This design was run with a modified .lib file in place of the original IHP SG13G2 PDK's. Gate delays, capacitances and power were changed (see the excerpt below), so these are not the results of the original IHP SG13G2. The PDK's .lef, .gds and wire RC files are unchanged.

`src/rtl/cmd_pkg.sv`:
```
// Shared constants and types for the panel-control command path.
package params;
    localparam int BYTES_PER_PIXEL = 3;
endpackage

package cmd_pkg;
    localparam logic [7:0] OPC_BLANKPANEL = 8'h5A;
    localparam logic [7:0] OPC_FILLPANEL  = 8'h46;
    localparam logic [7:0] OPC_NOP        = 8'h00;

    typedef enum logic [1:0] {
        ST_IDLE,
        ST_ARGS,
        ST_RUN,
        ST_RELEASE
    } dispatch_fsm_t;

    typedef enum logic {
        TGT_BLANK,
        TGT_FILL
    } cmd_target_t;
endpackage

```
`src/rtl/cmd_watchdog.sv`:
```
// Saturating up-counter that flags a command holding enable too long.
module cmd_watchdog #(
    parameter int TIMEOUT_CYCLES = 2**20
) (
    input  logic clk,
    input  logic reset,
    input  logic clear,
    input  logic enable,
    output logic expired
);
    localparam int W = $clog2(TIMEOUT_CYCLES + 1);
    localparam logic [W-1:0] CNT_LAST = W'(TIMEOUT_CYCLES - 1);
    localparam logic [W-1:0] CNT_MAX  = W'(TIMEOUT_CYCLES);

    logic [W-1:0] count;

    always_ff @(posedge clk) begin
        if (!reset) begin
            count <= '0;
        end else if (clear) begin
            count <= '0;
        end else if (enable && count != CNT_MAX) begin
            count <= count + 1'b1;
        end
    end

    assign expired = (count >= CNT_LAST);
endmodule

```
`src/rtl/control_cmd_dispatch.sv`:
```
// Decodes UART opcode/argument bytes and enables one panel command block at a time.
module control_cmd_dispatch
    import cmd_pkg::*;
#(
    parameter int BYTES_PER_PIXEL = params::BYTES_PER_PIXEL,
    parameter int TIMEOUT_CYCLES  = 2**20
) (
    input  logic                         clk,
    input  logic                         reset,
    input  logic [7:0]                   data_rx,
    input  logic                         data_rx_ready,
    output logic                         ready_for_data,
    output logic                         blankpanel_enable,
    input  logic                         blankpanel_done,
    output logic                         fillpanel_enable,
    output logic [BYTES_PER_PIXEL*8-1:0] fillpanel_color,
    input  logic                         fillpanel_done,
    output logic                         busy,
    output logic                         err_opcode,
    output logic                         err_overrun,
    output logic                         err_timeout
);
    localparam int COLOR_W = BYTES_PER_PIXEL * 8;
    localparam int ARG_W   = $clog2(BYTES_PER_PIXEL + 1);
    localparam logic [ARG_W-1:0] ARG_LAST = ARG_W'(BYTES_PER_PIXEL - 1);

    dispatch_fsm_t      state, state_n;
    cmd_target_t        target, target_n;
    logic [COLOR_W-1:0] color_n;
    logic [ARG_W-1:0]   arg_cnt, arg_cnt_n;
    logic               err_opcode_n, err_overrun_n, err_timeout_n;
    logic               sel_done, wd_expired;

    cmd_watchdog #(.TIMEOUT_CYCLES(TIMEOUT_CYCLES)) u_watchdog (
        .clk     (clk),
        .reset   (reset),
        .clear   (state != ST_RUN),
        .enable  (state == ST_RUN),
        .expired (wd_expired)
    );

    assign sel_done = (target == TGT_BLANK) ? blankpanel_done : fillpanel_done;

    always_ff @(posedge clk) begin
        if (!reset) begin
            state           <= ST_IDLE;
            target          <= TGT_BLANK;
            fillpanel_color <= '0;
            arg_cnt         <= '0;
            err_opcode      <= 1'b0;
            err_overrun     <= 1'b0;
            err_timeout     <= 1'b0;
        end else begin
            state           <= state_n;
            target          <= target_n;
            fillpanel_color <= color_n;
            arg_cnt         <= arg_cnt_n;
            err_opcode      <= err_opcode_n;
            err_overrun     <= err_overrun_n;
            err_timeout     <= err_timeout_n;
        end
    end

    always_comb begin
        state_n       = state;
        target_n      = target;
        color_n       = fillpanel_color;
        arg_cnt_n     = arg_cnt;
        err_opcode_n  = err_opcode;
        err_overrun_n = err_overrun;
        err_timeout_n = err_timeout;
        case (state)
            ST_IDLE: begin
                if (data_rx_ready) begin
                    case (data_rx)
                        OPC_BLANKPANEL: begin
                            state_n       = ST_RUN;
                            target_n      = TGT_BLANK;
                            err_opcode_n  = 1'b0;
                            err_overrun_n = 1'b0;
                            err_timeout_n = 1'b0;
                        end
                        OPC_FILLPANEL: begin
                            state_n       = ST_ARGS;
                            arg_cnt_n     = '0;
                            color_n       = '0;
                            err_opcode_n  = 1'b0;
                            err_overrun_n = 1'b0;
                            err_timeout_n = 1'b0;
                        end
                        OPC_NOP: ;
                        default: err_opcode_n = 1'b1;
                    endcase
                end
            end
            ST_ARGS: begin
                if (data_rx_ready) begin
                    // First byte received ends up in the MSB after all shifts.
                    color_n   = (fillpanel_color << 8) | COLOR_W'(data_rx);
                    arg_cnt_n = arg_cnt + 1'b1;
                    if (arg_cnt == ARG_LAST) begin
                        state_n  = ST_RUN;
                        target_n = TGT_FILL;
                    end
                end
            end
            ST_RUN: begin
                if (data_rx_ready) err_overrun_n = 1'b1;
                // A done on the same cycle as expiry counts as normal completion.
                if (sel_done) begin
                    state_n = ST_RELEASE;
                end else if (wd_expired) begin
                    state_n       = ST_RELEASE;
                    err_timeout_n = 1'b1;
                end
            end
            ST_RELEASE: begin
                if (data_rx_ready) err_overrun_n = 1'b1;
                state_n = ST_IDLE;
            end
            default: state_n = ST_IDLE;
        endcase
    end

    assign ready_for_data    = (state == ST_IDLE) || (state == ST_ARGS);
    assign busy              = (state != ST_IDLE);
    assign blankpanel_enable = (state == ST_RUN) && (target == TGT_BLANK);
    assign fillpanel_enable  = (state == ST_RUN) && (target == TGT_FILL);
endmodule

```
`config.mk`:
```
export PLATFORM = ihp-sg13g2
export DESIGN_NAME = control_cmd_dispatch
export DESIGN_NICKNAME = d
export VERILOG_FILES = /design/src/rtl/cmd_pkg.sv /design/src/rtl/cmd_watchdog.sv /design/src/rtl/control_cmd_dispatch.sv
export SDC_FILE = /design/constraint.sdc
export NUM_CORES = 1
export LEC_CHECK = 0
export ABC_AREA = 1
export BUFFER_PORTS_ARGS = -buffer_cell sg13g2_buf_2
export CAP_MARGIN = 10
export CORE_MARGIN = 20
export CORE_UTILIZATION = 25
export CTS_BUF_LIST = sg13g2_buf_8
export DETAILED_ROUTE_END_ITERATION = 12
export HOLD_SLACK_MARGIN = 0.06
export LIB_FILES = /design/modified/sg13g2_stdcell_typ_1p20V_25C.lib
export MAX_ROUTING_LAYER = Metal4
export SLEW_MARGIN = 20
export SYNTH_ARGS = -nofsm -noshare
export SYNTH_HDL_FRONTEND = slang
export SYNTH_SLANG_ARGS = --single-unit
```
`constraint.sdc`:
```
create_clock -name clk -period 1.3 [get_ports clk]
set_input_delay 0.065 -clock clk [delete_from_list [all_inputs] [get_ports clk]]
set_output_delay 0.065 -clock clk [all_outputs]
set_load 0.02 [all_outputs]
```
`ihp-sg13g2_excerpts/config.mk`:
```
# Excerpt of ihp-sg13g2/config.mk
# The design's config.mk overrides what is set with ?=.
export DONT_USE_CELLS += \
sg13g2_lgcp_1 \
sg13g2_sighold \
sg13g2_slgcp_1 \
sg13g2_dfrbp_2
export CORE_MARGIN ?= 17.5
export PLACE_DENSITY ?= 0.65
export MIN_ROUTING_LAYER    ?= Metal2
export MAX_ROUTING_LAYER    ?= Metal5
```
`ihp-sg13g2_excerpts/tech.lef`:
```
# Excerpt of ihp-sg13g2/lef/sg13g2_tech.lef
LAYER Metal1
  TYPE ROUTING ;
  DIRECTION HORIZONTAL ;
  PITCH 0.42 ;
  WIDTH 0.16 ;
END Metal1
LAYER Metal2
  TYPE ROUTING ;
  DIRECTION VERTICAL ;
  PITCH 0.48 ;
  WIDTH 0.20 ;
END Metal2
LAYER Metal3
  TYPE ROUTING ;
  DIRECTION HORIZONTAL ;
  PITCH 0.42 ;
  WIDTH 0.20 ;
END Metal3
LAYER Metal4
  TYPE ROUTING ;
  DIRECTION VERTICAL ;
  PITCH 0.48 ;
  WIDTH 0.20 ;
END Metal4
LAYER Metal5
  TYPE ROUTING ;
  DIRECTION HORIZONTAL ;
  PITCH 0.42 ;
  WIDTH 0.20 ;
END Metal5
# Excerpt of ihp-sg13g2/lef/sg13g2_stdcell.lef
SITE CoreSite
  CLASS CORE ;
  SIZE 0.48 BY 3.78 ;
END CoreSite
```
`ihp-sg13g2_excerpts/setRC.tcl`:
```
# Excerpt of ihp-sg13g2/setRC.tcl
# kohm/um and pF/um, for estimates until the routed wires are extracted.
set_layer_rc -layer Metal2 -resistance 2.53519E-03 -capacitance 1.69121E-04
set_layer_rc -layer Metal3 -resistance 1.54329E-03 -capacitance 1.82832E-04
set_layer_rc -layer Metal4 -resistance 6.31424E-04 -capacitance 1.66454E-04
set_layer_rc -layer Metal5 -resistance 6.84051E-04 -capacitance 8.57431E-05
set_wire_rc -signal -resistance 2.07259E-03 -capacitance 1.73072E-04
set_wire_rc -clock -resistance 2.48603E-03 -capacitance 1.44812E-04
```
`ihp-sg13g2_excerpts/modified/cells.lib`:
```
/* Modified .lib (not the original IHP SG13G2 values) */
/* Excerpt of the modified library that the flow read. Cells: for some kinds of gate, the type with
   the most instances after synthesis of run 1. Some cells of the worst setup path after layout of
   run 1 are included. Some of that path's arcs have their delay table, with only the index points
   near the path's slews and loads. Further tables are examples, with their first few index points
   only. Everything else is left out. */
/* /design/modified/sg13g2_stdcell_typ_1p20V_25C.lib (modified) */
library (sg13g2_stdcell_typ_1p20V_25C) {
  delay_model : table_lookup;
  capacitive_load_unit (1,pf);
  leakage_power_unit : "1pW";
  time_unit : "1ns";
  voltage_unit : "1V";
  nom_voltage : 1.2;
  power_lut_template (POWER_7x7ds1) {
    variable_1 : input_transition_time;
    variable_2 : total_output_net_capacitance;
  }
  lu_table_template (TIMING_DELAY_7x7ds1) {
    variable_1 : input_net_transition;
    variable_2 : total_output_net_capacitance;
  }
  power_lut_template (passive_POWER_7x1ds1) {
    variable_1 : input_transition_time;
  }
  cell (sg13g2_a22oi_1) {
    area : 10.8486;
    cell_leakage_power : 108.315;
    pin (Y) {
      direction : "output";
      function : "!((A1*A2)+(B1*B2))";
      max_capacitance : 0.3;
      timing () {
        related_pin : "A1";
        timing_sense : negative_unate;
        timing_type : combinational;
        cell_rise (TIMING_DELAY_7x7ds1) {
          index_1 ("0.0186, 0.0966");
          index_2 ("0.001, 0.0234");
          values ( \
            "0.0562383, 0.192972", \
            "0.0853091, 0.22761" \
          );
        }
      }
    }
    pin (A1) {
      direction : "input";
      capacitance : 0.00248289;
      rise_capacitance : 0.00246446;
      fall_capacitance : 0.00250132;
    }
    pin (A2) {
      direction : "input";
      capacitance : 0.00247655;
      rise_capacitance : 0.00251765;
      fall_capacitance : 0.00243546;
    }
    pin (B1) {
      direction : "input";
      capacitance : 0.0024303;
      rise_capacitance : 0.00254004;
      fall_capacitance : 0.00232056;
    }
    pin (B2) {
      direction : "input";
      capacitance : 0.00241231;
      rise_capacitance : 0.00246303;
      fall_capacitance : 0.0023616;
    }
  }
  cell (sg13g2_buf_1) {
    area : 7.2576;
    cell_leakage_power : 71.7061;
    pin (X) {
      direction : "output";
      function : "A";
      max_capacitance : 0.3;
      timing () {
        related_pin : "A";
        timing_sense : positive_unate;
        timing_type : combinational;
        cell_rise (TIMING_DELAY_7x7ds1) {
          index_1 ("0.0966, 0.174");
          index_2 ("0.001, 0.0234, 0.039");
          values ( \
            "0.0738471, 0.132813, 0.171659", \
            "0.0923713, 0.151993, 0.190765" \
          );
        }
      }
    }
    pin (A) {
      direction : "input";
      capacitance : 0.00262553;
      rise_capacitance : 0.00265957;
      fall_capacitance : 0.0025915;
    }
  }
  cell (sg13g2_dfrbpq_1) {
    area : 48.9888;
    cell_leakage_power : 367.572;
    pin (Q) {
      direction : "output";
      function : "IQ";
      max_capacitance : 0.3;
      timing () {
        related_pin : "CLK";
        timing_sense : non_unate;
        timing_type : rising_edge;
        cell_rise (TIMING_DELAY_7x7ds1) {
          index_1 ("0.0186, 0.0966");
          index_2 ("0.0234, 0.039, 0.0648");
          values ( \
            "0.201616, 0.241034, 0.306435", \
            "0.236329, 0.275852, 0.340928" \
          );
        }
      }
    }
    pin (CLK) {
      direction : "input";
      capacitance : 0.00296356;
      rise_capacitance : 0.0031772;
      fall_capacitance : 0.0027143;
      internal_power () {
        rise_power (passive_POWER_7x1ds1) {
          index_1 ("0.0186, 0.0966");
          values ( \
            "0.0169016, 0.0163106" \
          );
        }
      }
    }
    pin (D) {
      direction : "input";
      capacitance : 0.00151899;
      rise_capacitance : 0.0015082;
      fall_capacitance : 0.0015298;
    }
    pin (RESET_B) {
      direction : "input";
      capacitance : 0.00544273;
      rise_capacitance : 0.00545335;
      fall_capacitance : 0.00543387;
    }
    ff (IQ,IQN) {
      clear : "RESET_B'";
      clocked_on : "CLK";
      next_state : "D";
    }
  }
  cell (sg13g2_inv_1) {
    area : 5.4432;
    cell_leakage_power : 40.9521;
    pin (Y) {
      direction : "output";
      function : "!(A)";
      max_capacitance : 0.3;
      timing () {
        related_pin : "A";
        timing_sense : negative_unate;
        timing_type : combinational;
        cell_fall (TIMING_DELAY_7x7ds1) {
          index_1 ("0.0186, 0.0966");
          index_2 ("0.001, 0.0234");
          values ( \
            "0.0149129, 0.0541111", \
            "0.0297632, 0.0883875" \
          );
        }
      }
      internal_power () {
        related_pin : "A";
        rise_power (POWER_7x7ds1) {
          index_1 ("0.0186, 0.0966, 0.174");
          index_2 ("0.001, 0.0234, 0.039");
          values ( \
            "0.00233829, 0.0030069, 0.0029977", \
            "0.0023376, 0.00263471, 0.00275277", \
            "0.00262016, 0.00254893, 0.00262025" \
          );
        }
      }
    }
    pin (A) {
      direction : "input";
      capacitance : 0.00295347;
      rise_capacitance : 0.00300678;
      fall_capacitance : 0.00290018;
    }
  }
  cell (sg13g2_nand2_1) {
    area : 7.2576;
    cell_leakage_power : 53.6221;
    pin (Y) {
      direction : "output";
      function : "!(A*B)";
      max_capacitance : 0.3;
    }
    pin (A) {
      direction : "input";
      capacitance : 0.00227988;
      rise_capacitance : 0.00231284;
      fall_capacitance : 0.00224693;
    }
    pin (B) {
      direction : "input";
      capacitance : 0.00235271;
      rise_capacitance : 0.00244586;
      fall_capacitance : 0.00225956;
    }
  }
  cell (sg13g2_nand3_1) {
    area : 9.072;
    pin (Y) {
      direction : "output";
      function : "!(A*B*C)";
      max_capacitance : 0.3;
      timing () {
        related_pin : "A";
        timing_sense : negative_unate;
        timing_type : combinational;
        cell_fall (TIMING_DELAY_7x7ds1) {
          index_1 ("0.0186, 0.0966, 0.174");
          index_2 ("0.001, 0.0234, 0.039");
          values ( \
            "0.0492012, 0.201872, 0.306103", \
            "0.0777511, 0.243131, 0.347955", \
            "0.0959092, 0.282608, 0.389507" \
          );
        }
      }
    }
    pin (A) {
      direction : "input";
      capacitance : 0.00227502;
      rise_capacitance : 0.00230343;
      fall_capacitance : 0.0022466;
    }
    pin (B) {
      direction : "input";
      capacitance : 0.0023775;
      rise_capacitance : 0.00246078;
      fall_capacitance : 0.00229422;
    }
    pin (C) {
      direction : "input";
      capacitance : 0.00235354;
      rise_capacitance : 0.0024492;
      fall_capacitance : 0.00225789;
    }
  }
  cell (sg13g2_nor2_1) {
    area : 7.2576;
    cell_leakage_power : 50.5833;
    pin (Y) {
      direction : "output";
      function : "!(A+B)";
      max_capacitance : 0.3;
      internal_power () {
        related_pin : "B";
        rise_power (POWER_7x7ds1) {
          index_1 ("0.0186, 0.0966, 0.174");
          index_2 ("0.001, 0.0234");
          values ( \
            "0.00244761, 0.00290542", \
            "0.00235621, 0.00262787", \
            "0.00252505, 0.00260363" \
          );
        }
      }
    }
    pin (A) {
      direction : "input";
      capacitance : 0.00291905;
      rise_capacitance : 0.00289169;
      fall_capacitance : 0.00294641;
    }
    pin (B) {
      direction : "input";
      capacitance : 0.0028023;
      rise_capacitance : 0.00287306;
      fall_capacitance : 0.00273153;
    }
  }
  cell (sg13g2_nor2b_1) {
    area : 9.072;
    pin (Y) {
      direction : "output";
      function : "!(A+!B_N)";
      max_capacitance : 0.3;
      timing () {
        related_pin : "B_N";
        timing_sense : positive_unate;
        timing_type : combinational;
        cell_rise (TIMING_DELAY_7x7ds1) {
          index_1 ("0.0966, 0.174");
          index_2 ("0.001, 0.0234");
          values ( \
            "0.0822346, 0.184848", \
            "0.0990514, 0.201806" \
          );
        }
      }
    }
    pin (A) {
      direction : "input";
      capacitance : 0.00280654;
      rise_capacitance : 0.00287748;
      fall_capacitance : 0.0027356;
    }
    pin (B_N) {
      direction : "input";
      capacitance : 0.00217529;
      rise_capacitance : 0.00220428;
      fall_capacitance : 0.00214631;
    }
  }
  cell (sg13g2_o21ai_1) {
    area : 9.072;
    cell_leakage_power : 101.312;
    pin (Y) {
      direction : "output";
      function : "!((A1+A2)*B1)";
      max_capacitance : 0.3;
      timing () {
        related_pin : "A1";
        timing_sense : negative_unate;
        timing_type : combinational;
        cell_rise (TIMING_DELAY_7x7ds1) {
          index_1 ("0.0186, 0.0966");
          index_2 ("0.001, 0.0234, 0.039");
          values ( \
            "0.0447838, 0.14983, 0.221759", \
            "0.0638834, 0.171541, 0.24366" \
          );
        }
      }
    }
    pin (A1) {
      direction : "input";
      capacitance : 0.00306811;
      rise_capacitance : 0.0031524;
      fall_capacitance : 0.00298382;
    }
    pin (A2) {
      direction : "input";
      capacitance : 0.00303995;
      rise_capacitance : 0.00321006;
      fall_capacitance : 0.00286983;
    }
    pin (B1) {
      direction : "input";
      capacitance : 0.00292076;
      rise_capacitance : 0.00300265;
      fall_capacitance : 0.00283887;
    }
  }
  cell (sg13g2_tiehi) {
    area : 7.2576;
    cell_leakage_power : 26.1297;
    pin (L_HI) {
      direction : "output";
      function : "1";
    }
  }
}
```
Results with the modified .lib:
# After elaboration in Yosys (flattened, before gate mapping)
# Cells that the tools add are included.
word_totals:
  regBits: 53
  inputBits: 13
op_classes:
  add_sub_neg: 2
  magnitude_cmp: 1
  eq_ne: 19
  n_mux: 29
  n_bitwise: 4
  reduce_logical: 19
op_table:
  columns: ["operator", "n"]
  rows:
  - ["$mux 24", 3]
  - ["$pmux 24 s2", 1]
  - ["$or 24x8->24", 1]
  - ["$add 21x1->21 const B", 1]
  - ["$ge 21x20->1 const B", 1]
  - ["$ne 21x21->1 const B", 1]
  - ["$eq 8x7->1 const B", 2]
  - ["$mux 2", 8]
  - ["$reduce_and 5->1", 3]
  - ["$ne 2x2->1 const B", 7]
  - ["$mux 1", 10]
  - ["$logic_not 8->1", 1]
  - ["$pmux 1 s2", 4]
  - ["$pmux 2 s2", 2]
  - ["$pmux 2 s4", 1]
  - ["$reduce_and 4->1", 2]
  - ["$reduce_bool 2->1", 4]
  - ["$eq 2x2->1 const B", 3]
  - ["$ne 2x1->1 const B", 3]
  - ["$reduce_or 2->1", 3]
  - ["$logic_and 1x1->1", 3]
  - ["$ne 3x1->1 const B", 1]
  - ["$ne 3x3->1 const B", 1]
  - ["$not 1->1", 3]
  - ["other kinds (5)", 5]

# Logic depth before layout (Yosys ltp)
# Gate-level depths: netlist of run 1.
depth:
  depth_word: 5
  mapped_depth: 9
  mapped_depth_nobuf: 9

# Modules after synthesis
# Synthesis of run 1 repeated with hierarchy kept, for this count alone.
hier_totals:
  cells_unflattened: 352
  area_unflattened_um2: 5221.8
by_module_without_submodules:
  columns: ["mod", "n_inst", "cells_each", "area_per_inst_um2", "seq_area_each_um2"]
  rows:
  - ["control_cmd_dispatch", 1, 211, 3160.7, 1567.6]
  - ["cmd_watchdog", 1, 141, 2061.2, 1028.8]

# Least setup slack after synthesis of run 1
# Ideal clock, no wire load.
synth_timing:
  path_kind: "reg-to-reg"
  start: "reg state[1]"
  end: "reg u_watchdog.count[15]"
  setup_time_ns: 0.107
  arrival_ns: 0.879
  path_slack_ns: 0.313
  stages_incl_launch_ff: 9
  synth_period_minus_slack_ns: 0.987
  cell_sequence: "dfrbpq_1 > inv_4 > nor2_2 > nand3_1 > nor4_2 > nand2_2 > nor4_1 > nor2b_1 > nor2_1"
synth_between:
  elab_chain_len: 2
  elab_cells_between_ends: 4
  cone_classes: "2 x eq/ne; 2 x reduce/logical"
synth_lines:
  columns: ["element", "line_no", "source"]
  rows:
  - ["from (decl)", "control_cmd_dispatch.sv:27", "dispatch_fsm_t state, state_n;"]
  - ["from (signal assigned)", "control_cmd_dispatch.sv:54", "state <= state_n;"]
  - ["$ne 2x2->1 / $eq 2x2->1 (equally long branches)", "control_cmd_dispatch.sv:37, control_cmd_dispatch.sv:38", null]
  - ["$reduce_or 2->1 (no line) / $logic_and 1x1->1 (equally long branches)", null, null]
  - ["to (signal assigned)", "cmd_watchdog.sv:23", "count <= count + 1'b1;"]
  - ["to (decl)", "cmd_watchdog.sv:15", "logic [W-1:0] count;"]
# Parallel ways exist; a longest one is shown, timed or not.
# A chain may end at the register's enable or synchronous reset.

# Final worst setup path of run 1
layout_timing:
  start: "reg state[1]"
  end: "reg u_watchdog.count[8]"
# The elaborated chain is that of the path after synthesis.

# Use of the excerpt's cells after synthesis of run 1
synth_cells_by_type:
  columns: ["lib_cell", "n", "area_um2"]
  rows:
  - ["nor2_1", 75, 544.3]
  - ["dfrbpq_1", 53, 2596.4]
  - ["inv_1", 48, 261.3]
  - ["a22oi_1", 24, 260.4]
  - ["nand2_1", 20, 145.2]
  - ["o21ai_1", 10, 90.7]
  - ["buf_1", 9, 65.3]
  - ["nor2b_1", 7, 63.5]
  - ["nand3_1", 2, 18.1]
  - ["tiehi", 1, 7.3]
  - ["types not in the excerpt (9)", 66, 660.4]
  - ["total", 315, 4712.9]

# Worst setup path after layout of run 1, arc by arc
# Extracted parasitics: loads include the wires, and delays are computed at the effective capacitance, not at the whole load.
layout_launch:
  path_kind: "reg-to-reg"
  launch_clk_at_ns: 0.1557
layout_arcs:
  columns: ["lib_cell", "arc", "edge_in_out", "wire_delay_in_ns", "input_transition_ns", "fanout", "load_cap_pF", "arc_delay_ns", "out_arrival_ns"]
  rows:
  - ["dfrbpq_1", "CLK to Q", "rise to rise", 0.0000, 0.0261, 5, 0.0294, 0.2199, 0.3756]
  - ["inv_4", "A to Y", "rise to fall", 0.0006, 0.1138, 5, 0.0207, 0.0399, 0.4161]
  - ["nor2_2", "B to Y", "fall to rise", 0.0001, 0.0272, 3, 0.0146, 0.0589, 0.4751]
  - ["nand3_1", "A to Y", "rise to fall", 0.0002, 0.0626, 1, 0.0074, 0.1111, 0.5864]
  - ["nor4_2", "D to Y", "fall to rise", 0.0001, 0.0982, 2, 0.0091, 0.1064, 0.6929]
  - ["buf_1", "A to X", "rise to rise", 0.0001, 0.1099, 5, 0.0207, 0.1288, 0.8217]
  - ["inv_1", "A to Y", "rise to fall", 0.0002, 0.0821, 2, 0.0067, 0.0410, 0.8629]
  - ["nor3_1", "C to Y", "fall to rise", 0.0000, 0.0281, 3, 0.0138, 0.1353, 0.9982]
  - ["nor2b_1", "B_N to Y", "rise to rise", 0.0002, 0.1585, 2, 0.0071, 0.1238, 1.1222]
  - ["nor2_1", "B to Y", "rise to fall", 0.0000, 0.0596, 1, 0.0037, 0.0320, 1.1542]
  - ["nor2_1", "B to Y", "fall to rise", 0.0000, 0.0206, 1, 0.0024, 0.0348, 1.1890]
layout_capture:
  arrival_ns: 1.1890
  required_ns: 1.3516
  path_slack_ns: 0.1626

Results with the modified .lib:
==> results of run 1 <==
[cells in the mapped netlist]
cell type	number
nor2_1	75
inv_4	1
a22oi_1	24
o21ai_1	10
a21o_1	2
nand2_1	20
nor4_1	14
inv_1	48
nand4_1	5
nand3_1	2
dfrbpq_1	53
buf_1	9
nor2b_1	7
nor4_2	1
tiehi	1
a21oi_1	9
nor3_1	31
nand2_2	2
nor2_2	1
[area by class of cell]
class | instances | area (sq um)
inverters | 49 | 272
tie cells | 53 | 385
clock inverters | 3 | 16.3
fillers | 1224 | 12300
multi-input cells | 203 | 1780
clock buffers | 9 | 212
flip-flops and latches | 53 | 2600
repair buffers | 60 | 533
[per-layer routing]
metal   wire (um)  vias to the layer above  GRT usage
Metal5          0                        -          -
Metal4        228                        0   0.000871
Metal3       3680                       48     0.0589
Metal2       4920                     1035     0.0996
Metal1          -                     1267          -
[report_power, final]
part / internal (uW) / switching (uW) / total, uW
Combinational: 33.0 / 67.0 / 100
Clock: 593 / 414 / 1010
Sequential: 3390 / 4.41 / 3400
[registers in the layout, summed over array words and instances, names as in the netlist]
register          cells
err_opcode            1
state                 2
err_overrun           1
fillpanel_color      24
u_watchdog.count     21
err_timeout           1
target                1
arg_cnt               2
[worst max-delay path, cell delays in order (launching register included)]
cell	delay, ns
dfrbpq_1	0.22
inv_4	0.04
nor2_2	0.06
nand3_1	0.11
nor4_2	0.11
buf_1	0.13
inv_1	0.04
nor3_1	0.14
nor2b_1	0.12
nor2_1	0.03
nor2_1	0.03
[final timing paths]
check / start / to / slack (ns) / cells past startpoint
max: state[1] / u_watchdog.count[8] / 0.16 / 10
min: reset / state[0] / 0.07 / 3
max reg2reg: state[1] / u_watchdog.count[8] / 0.16 / 10
min reg2reg: u_watchdog.count[12] / u_watchdog.count[12] / 0.26 / 2
[through the flow]
| step | cells | hold WS (ns) | instance area (sq um) | total power [uW] |
|---|---|---|---|---|
| floorplan | 367 | 0.132 | 5090 | 3480 |
| finish | 430 | 0.0651 | 5800 | 4510 |
| CTS | 430 | 0.0609 | 5790 | 4530 |
| detailed placement | 418 | 0.227 | 5560 | 3530 |
| global placement | 418 | 0.226 | 5560 | 3520 |
| global route | 430 | 0.0673 | 5800 | 4610 |
[logic make-up (layout without fill, tap and decap cells)]
logic type      count (synthesis)  count (layout)  share of synthesized area
flops                          53              53                      0.551
other cells                     1              53                    0.00154
buf+inv                        58             121                     0.0716
simple gates                  158             158                      0.279
compound gates                 45              45                     0.0972
==> results.ini, run 1 <==
[clocking]
cts_buffers = 9
cts_htree_levels = 3
tritoncts = built
clock-sinks = 53
hold_buffers = 0
post_cts_resized = 0
clk_latency_ns = 0.16
cts-root-buf = buf_8
path_clk_slew_ns = 0.03
postCtsSetupBuffers = 0
clock_path_buffers = 2

[worst_setup_path]
cp-start-kind = flip-flop
crit_fanout = 5
worstPathRequired_ns = 1.35
cp-end-kind = flip-flop
criticalPathCategory = reg -> reg
crit_arrival_ns = 1.19

[finish]
final_net_count = 442
fin_util = 0.320
antenna_cells = 0
layout_common_cells = nor2_1 (75), dfrbpq_1 (53), tiehi (53)
drive_above_1_share = 0.142
syn_to_final_growth_pct = 23.0
final_common_cell = nor2_1

[synth]
postSynthAreaPerCell_sq_um = 15.0
synth_area_leaders = dfrbpq_1 (55%), nor2_1 (12%), nor3_1 (6.0%)
synth-warning-count = 1
synth-seq-cells = 53
yosys.area.top_type = dfrbpq_1
syn_inst = 315
synth_area_sq_mm = 0.00471
synth_top_area_frac = 0.551
synth_cell_types = 19
yosysSeqAreaShare = 0.551

[global_route]
grt_overflow = 0
first_global_vias = 2322
grt_max_degree = 9
grt.total_usage = 0.0537
grt_antenna_before_repair = 0
grt_first_pass_wirelength_um = 13900

[timing]
drv_slew = 0
slew_headroom = 0.876
fin_crit_sh = 0.875
fin_tns_setup_ns = 0
fin_ws_ns = 0.163
setup_viol = 0
timing.fmax_mhz = 879
rsz0062_at_grt = no
finalCriticalPeriod_ns = 1.14
hold_viol_final = 0
finClkSkew_ns = 0.00318
tightest_slew_ns = 0.310
drv_fanout = 0

[placement]
gp_congestion = 0.593
port-buffer-count = 43
dpl.hpwl_um = 7200
pre_cts_ws_ns = 0.145

[floorplan]
num_rows = 35
start_util = 0.260
die_width_um = 177
dieArea_sq_mm = 0.0314
core_sq_mm = 0.0181
die_h_um = 177
ios = 44
tap_cells = 0

[power]
power_leakage_uw = 0.366
vdd_drop_max_uv = 16900
power.density_mw_per_mm2 = 777

[route]
wl_um = 8830
drt-vias-per-instance = 5.47
drc_errors = 0
first_pass_iters = 4
vias = 2350
antenna_left = 0
wire_per_inst_um = 20.5
drtIter0Drc = 88

[run_status]
outcome = finished, final reports clean

[flow_run]
cap_violations = 0

[min_path]
hp-class = in -> reg

Power figures use the tool's default switching activity.
==> run 2: changes to the inputs <==
--- a/config.mk
+++ b/config.mk
@@ -8,7 +8,6 @@
 export ABC_AREA = 1
 export BUFFER_PORTS_ARGS = -buffer_cell sg13g2_buf_2
 export CAP_MARGIN = 10
-export CORE_MARGIN = 20
 export CORE_UTILIZATION = 25
 export CTS_BUF_LIST = sg13g2_buf_8
 export DETAILED_ROUTE_END_ITERATION = 12
Results with the modified .lib:
==> results.ini, run 2 (synthesized netlist as in run 1, its figures left out) <==
[global_route]
use_metal4 = 0
grt_max_degree = 9
first_global_vias = 2398
grt.total_usage = 0.0581
metal2_usage = 0.107
grtUsagemetal3 = 0.0650
grt_overflow = 0
grt_antenna_before_repair = 0
grt_first_pass_wirelength_um = 14300
busiest_layer = Metal2

[clocking]
clk_latency_ns = 0.16
tritoncts = built
clock_path_buffers = 2
cts-root-buf = buf_8
path_clk_slew_ns = 0.03
cts_buffers = 9
cts_htree_levels = 3
clock-sinks = 53

[finish]
antenna_cells = 0
syn_to_final_growth_pct = 23.2
nFillCells = 1228
stdcell_area_sq_mm = 0.00581
largest_reg_flops = 24
largestRegisters = fillpanel_color x24, u_watchdog.count x21
regArea_sq_mm = 0.00260
drive_above_1_share = 0.134
final_net_count = 445
multi_input_area_sq_mm = 0.00177
fin_util = 0.321
layout_common_cells = nor2_1 (75), dfrbpq_1 (53), tiehi (53)
final_common_cell = nor2_1
top_register = fillpanel_color

[power]
swShare = 0.113
power_frac_clock = 0.229
power.density_mw_per_mm2 = 781
seqPwrFrac = 0.749
combPwrFrac = 0.022
vdd_drop_max_uv = 7280
power_leakage_uw = 0.366
p_switching_uw = 515
p_int_uw = 4020
total_power_uw = 4540

[run_status]
outcome = finished, final reports clean

[timing]
drv_slew = 0
fin_ws_ns = 0.162
fin_crit_sh = 0.875
tightest_slew_ns = 0.282
rsz0062_at_grt = no
finClkSkew_ns = 0.00257
fin_tns_setup_ns = 0
timing.fmax_mhz = 879
hold_viol_final = 0
drv_fanout = 0
finalCriticalPeriod_ns = 1.14
setup_viol = 0
slew_headroom = 0.888

[worst_setup_path]
reg2regPathDepth = 7
cp-end-kind = flip-flop
crit_fanout = 6
cp_slowest_cell = dfrbpq_1
criticalPathCategory = reg -> reg
worst_path_largest_cell_delay_ns = 0.22
cp-start-kind = flip-flop
worstPathRequired_ns = 1.36
path_cells = nand2_2 > nor3_1 > nand3_1 > nor4_1 > nand2_1 > o21ai_1 > nor2_1
crit_arrival_ns = 1.20

[placement]
postPlaceCellArea_sq_mm = 0.00556
port-buffer-count = 43
pre_cts_ws_ns = 0.157
dpl.hpwl_um = 7150
gp_congestion = 0.561

[route]
drc_errors = 0
vias = 2356
wl_um = 9020
drtIter0Drc = 83
antenna_left = 0
drt-vias-per-instance = 5.44
first_pass_iters = 4
wire_per_inst_um = 20.8

[flow_run]
cap_violations = 0

[floorplan]
die_width_um = 172
tap_cells = 0
dieArea_sq_mm = 0.0297
num_rows = 35
ios = 44
core_sq_mm = 0.0181
start_util = 0.260
die_h_um = 172

[min_path]
hold_depth = 3
hp-class = in -> reg

[run 2: layout make-up]
class,count,share of cell area
sequential,53,0.447
multi-input combinational,203,0.305
timing repair buffer,63,0.0950
tie,53,0.0663
inverter,49,0.0469
clock buffer,9,0.0366
clock inverter,3,0.00281
[run 2: path summary, 6_finish.rpt]
kind	start	to	slack [ns]
worst max-delay path	state[1]	u_watchdog.count[18]	0.16
worst min-delay path	data_rx[0]	fillpanel_color[0]	0.10
worst max register to register	state[1]	u_watchdog.count[18]	0.16
worst min register to register	u_watchdog.count[16]	u_watchdog.count[16]	0.26
[run 2: repair_timing]
item	in CTS	in global routing
hold endpoints to repair	1	0
resized for setup	0	0
setup buffers	0	0
hold buffers	1	0
[run 2: per-stage QoR]
step	cells	hold WS, ns
2_1_floorplan	367	0.132
3_3_place_gp	420	0.227
3_5_place_dp	420	0.226
4_1_cts	433	0.0916
5_1_grt	433	0.0877
6_report	433	0.103
[run 2: critical path, delay by kind of cell, from the launching register on]
family	cells	cell delay, ns
flops	1	0.22
compound gates	1	0.07
simple gates	6	0.74
[run 2: power by group through the flow]
stage	clock network [uW]	registers [uW]	logic (uW)
6_report	1040	3400	102
5_1_grt	1130	3390	116
4_1_cts	1070	3400	99.8
3_5_place_dp	0	3430	97.5
3_3_place_gp	0	3430	96.4
2_1_floorplan	0	3430	54.9
[run 2: layer usage]
layer,routed length [um],part of all wire
Metal4,152,0.017
Metal5,0,0
Metal2,5130,0.57
Metal3,3740,0.41
==> run 3: changes to the inputs <==
--- a/config.mk
+++ b/config.mk
@@ -7,14 +7,12 @@
 export LEC_CHECK = 0
 export ABC_AREA = 1
 export BUFFER_PORTS_ARGS = -buffer_cell sg13g2_buf_2
-export CAP_MARGIN = 10
 export CORE_UTILIZATION = 25
 export CTS_BUF_LIST = sg13g2_buf_8
 export DETAILED_ROUTE_END_ITERATION = 12
 export HOLD_SLACK_MARGIN = 0.06
 export LIB_FILES = /design/modified/sg13g2_stdcell_typ_1p20V_25C.lib
 export MAX_ROUTING_LAYER = Metal4
-export SLEW_MARGIN = 20
 export SYNTH_ARGS = -nofsm -noshare
 export SYNTH_HDL_FRONTEND = slang
 export SYNTH_SLANG_ARGS = --single-unit
==> constraint.sdc (replaced) <==
create_clock -name clk -period 1.2 [get_ports clk]
set_input_delay 0.06 -clock clk [delete_from_list [all_inputs] [get_ports clk]]
set_output_delay 0.06 -clock clk [all_outputs]
set_load 0.02 [all_outputs]
Results with the modified .lib:
==> results.ini, run 3 (synthesized netlist as in run 1, its figures left out) <==
[timing]
timing.fmax_mhz = 930
setup_viol = 0
drv_slew = 0
finalCriticalPeriod_ns = 1.08
slew_headroom = 0.879
fin_crit_sh = 0.896
rsz0062_at_grt = no
tightest_slew_ns = 0.304
drv_fanout = 0
finClkSkew_ns = 0.00390
hold_viol_final = 0
fin_tns_setup_ns = 0

[floorplan]
die_width_um = 172
ios = 44
dieArea_sq_mm = 0.0297
core_sq_mm = 0.0181
tap_cells = 0
die_h_um = 172
num_rows = 35
start_util = 0.260

[route]
vias = 2323
antenna_left = 0
drt-vias-per-instance = 5.36
drc_errors = 0
wl_um = 9050
wire_per_inst_um = 20.9
first_pass_iters = 4
drtIter0Drc = 115

[worst_setup_path]
crit_arrival_ns = 1.13
worst_path_largest_cell_delay_ns = 0.22
reg2reg_from = state[1]
worstPathRequired_ns = 1.25
reg2regPathDepth = 9
crit_fanout = 5
path_cells = inv_4 > nor2_2 > nand3_1 > nor4_2 > nand2_2 > buf_4 > nor4_1 > nor2b_1 > nor2_1
criticalPathCategory = reg -> reg
crit_start = state[1]
cp_slowest_cell = dfrbpq_1
cp-end-kind = flip-flop
cp-start-kind = flip-flop

[placement]
placed_cells = 419
port-buffer-count = 43
gp_congestion = 0.566
dpl.hpwl_um = 7070

[power]
seqPwrFrac = 0.754
p_int_uw = 4360
p_switching_uw = 525
combPwrFrac = 0.023
vdd_drop_max_uv = 7330
power.density_mw_per_mm2 = 834
swShare = 0.108
power_leakage_uw = 0.365
power_frac_clock = 0.223

[finish]
largest_reg_flops = 24
largestRegisters = fillpanel_color x24, u_watchdog.count x21
final_common_cell = nor2_1
antenna_cells = 0
syn_to_final_growth_pct = 24.2
fin_util = 0.323
fin_cells = 433
final_net_count = 445
top_register = fillpanel_color
nFillCells = 1225
drive_above_1_share = 0.145
layout_common_cells = nor2_1 (75), dfrbpq_1 (53), tiehi (53)

[clocking]
clock-sinks = 53
cts_htree_levels = 3
cts_buffers = 9
cts-root-buf = buf_8
tritoncts = built
clk_latency_ns = 0.16
path_clk_slew_ns = 0.03
clock_path_buffers = 2

[global_route]
grt.total_usage = 0.0577
first_global_vias = 2452
grt_antenna_before_repair = 0
grt_max_degree = 9
use_metal4 = 0
grt_first_pass_wirelength_um = 14400
grt_overflow = 0
metal2_usage = 0.109
busiest_layer = Metal2
grtUsagemetal3 = 0.0630

[min_path]
hold_depth = 3
hp-class = in -> reg
min_from = data_rx[2]

[run_status]
outcome = finished, final reports clean

[flow_run]
cap_violations = 0

## run 3: power groups by stage
stage	Combinational (uW)	Sequential [uW]	Clock, uW
after floorplan	59.5	3720	0
after global placement	104	3710	0
after detailed placement	105	3710	0
after CTS	108	3680	1130
after global routing	125	3680	1190
final	110	3680	1090
## run 3: worst paths after layout
path	slack (ns)	to
max	0.12	u_watchdog.count[18]
min	0.10	fillpanel_color[2]
max reg2reg	0.12	u_watchdog.count[18]
min reg2reg	0.26	u_watchdog.count[19]
## run 3: metal layers
metal	vias up	routed length [um]	share of wire
Metal2	1017	5140	0.57
Metal4	0	157	0.017
Metal1	1268	-	-
Metal5	-	0	0
Metal3	38	3750	0.41
## run 3: timing repair
| item | 4_1_cts | 5_1_grt |
|---|---|---|
| setup endpoints to repair | 0 | 4 |
| setup buffers | 0 | 1 |
| hold endpoints to repair | 1 | 0 |
| resized for setup | 0 | 4 |
| hold buffers | 1 | 0 |
## run 3: per-stage QoR
step | power, uW | area [sq um] | worst slack (ns) | hold slack (ns)
finish | 4880 | 5850 | 0.124 | 0.101
global route | 5000 | 5850 | 0.0223 | 0.0905
CTS | 4920 | 5810 | 0.104 | 0.0890
detailed placement | 3820 | 5560 | 0.108 | 0.226
global placement | 3820 | 5560 | 0.150 | 0.221
floorplan | 3770 | 5090 | 0.213 | 0.127
## run 3: critical path: cells and delay by family, from the launching register on
family / cells / cell delay (ns)
buffers and inverters: 2 / 0.13
DFF: 1 / 0.22
and+or+nand+nor: 7 / 0.63
## run 3: area by class of cell
class                           count  area, sq um  area share
Clock inverter                      3         16.3     0.00279
Timing Repair Buffer               63          570      0.0973
Inverter                           49          272      0.0465
Multi-Input combinational cell    203         1800       0.308
Clock buffer                        9          212      0.0363
Tie cell                           53          385      0.0657
Sequential cell                    53         2600       0.444
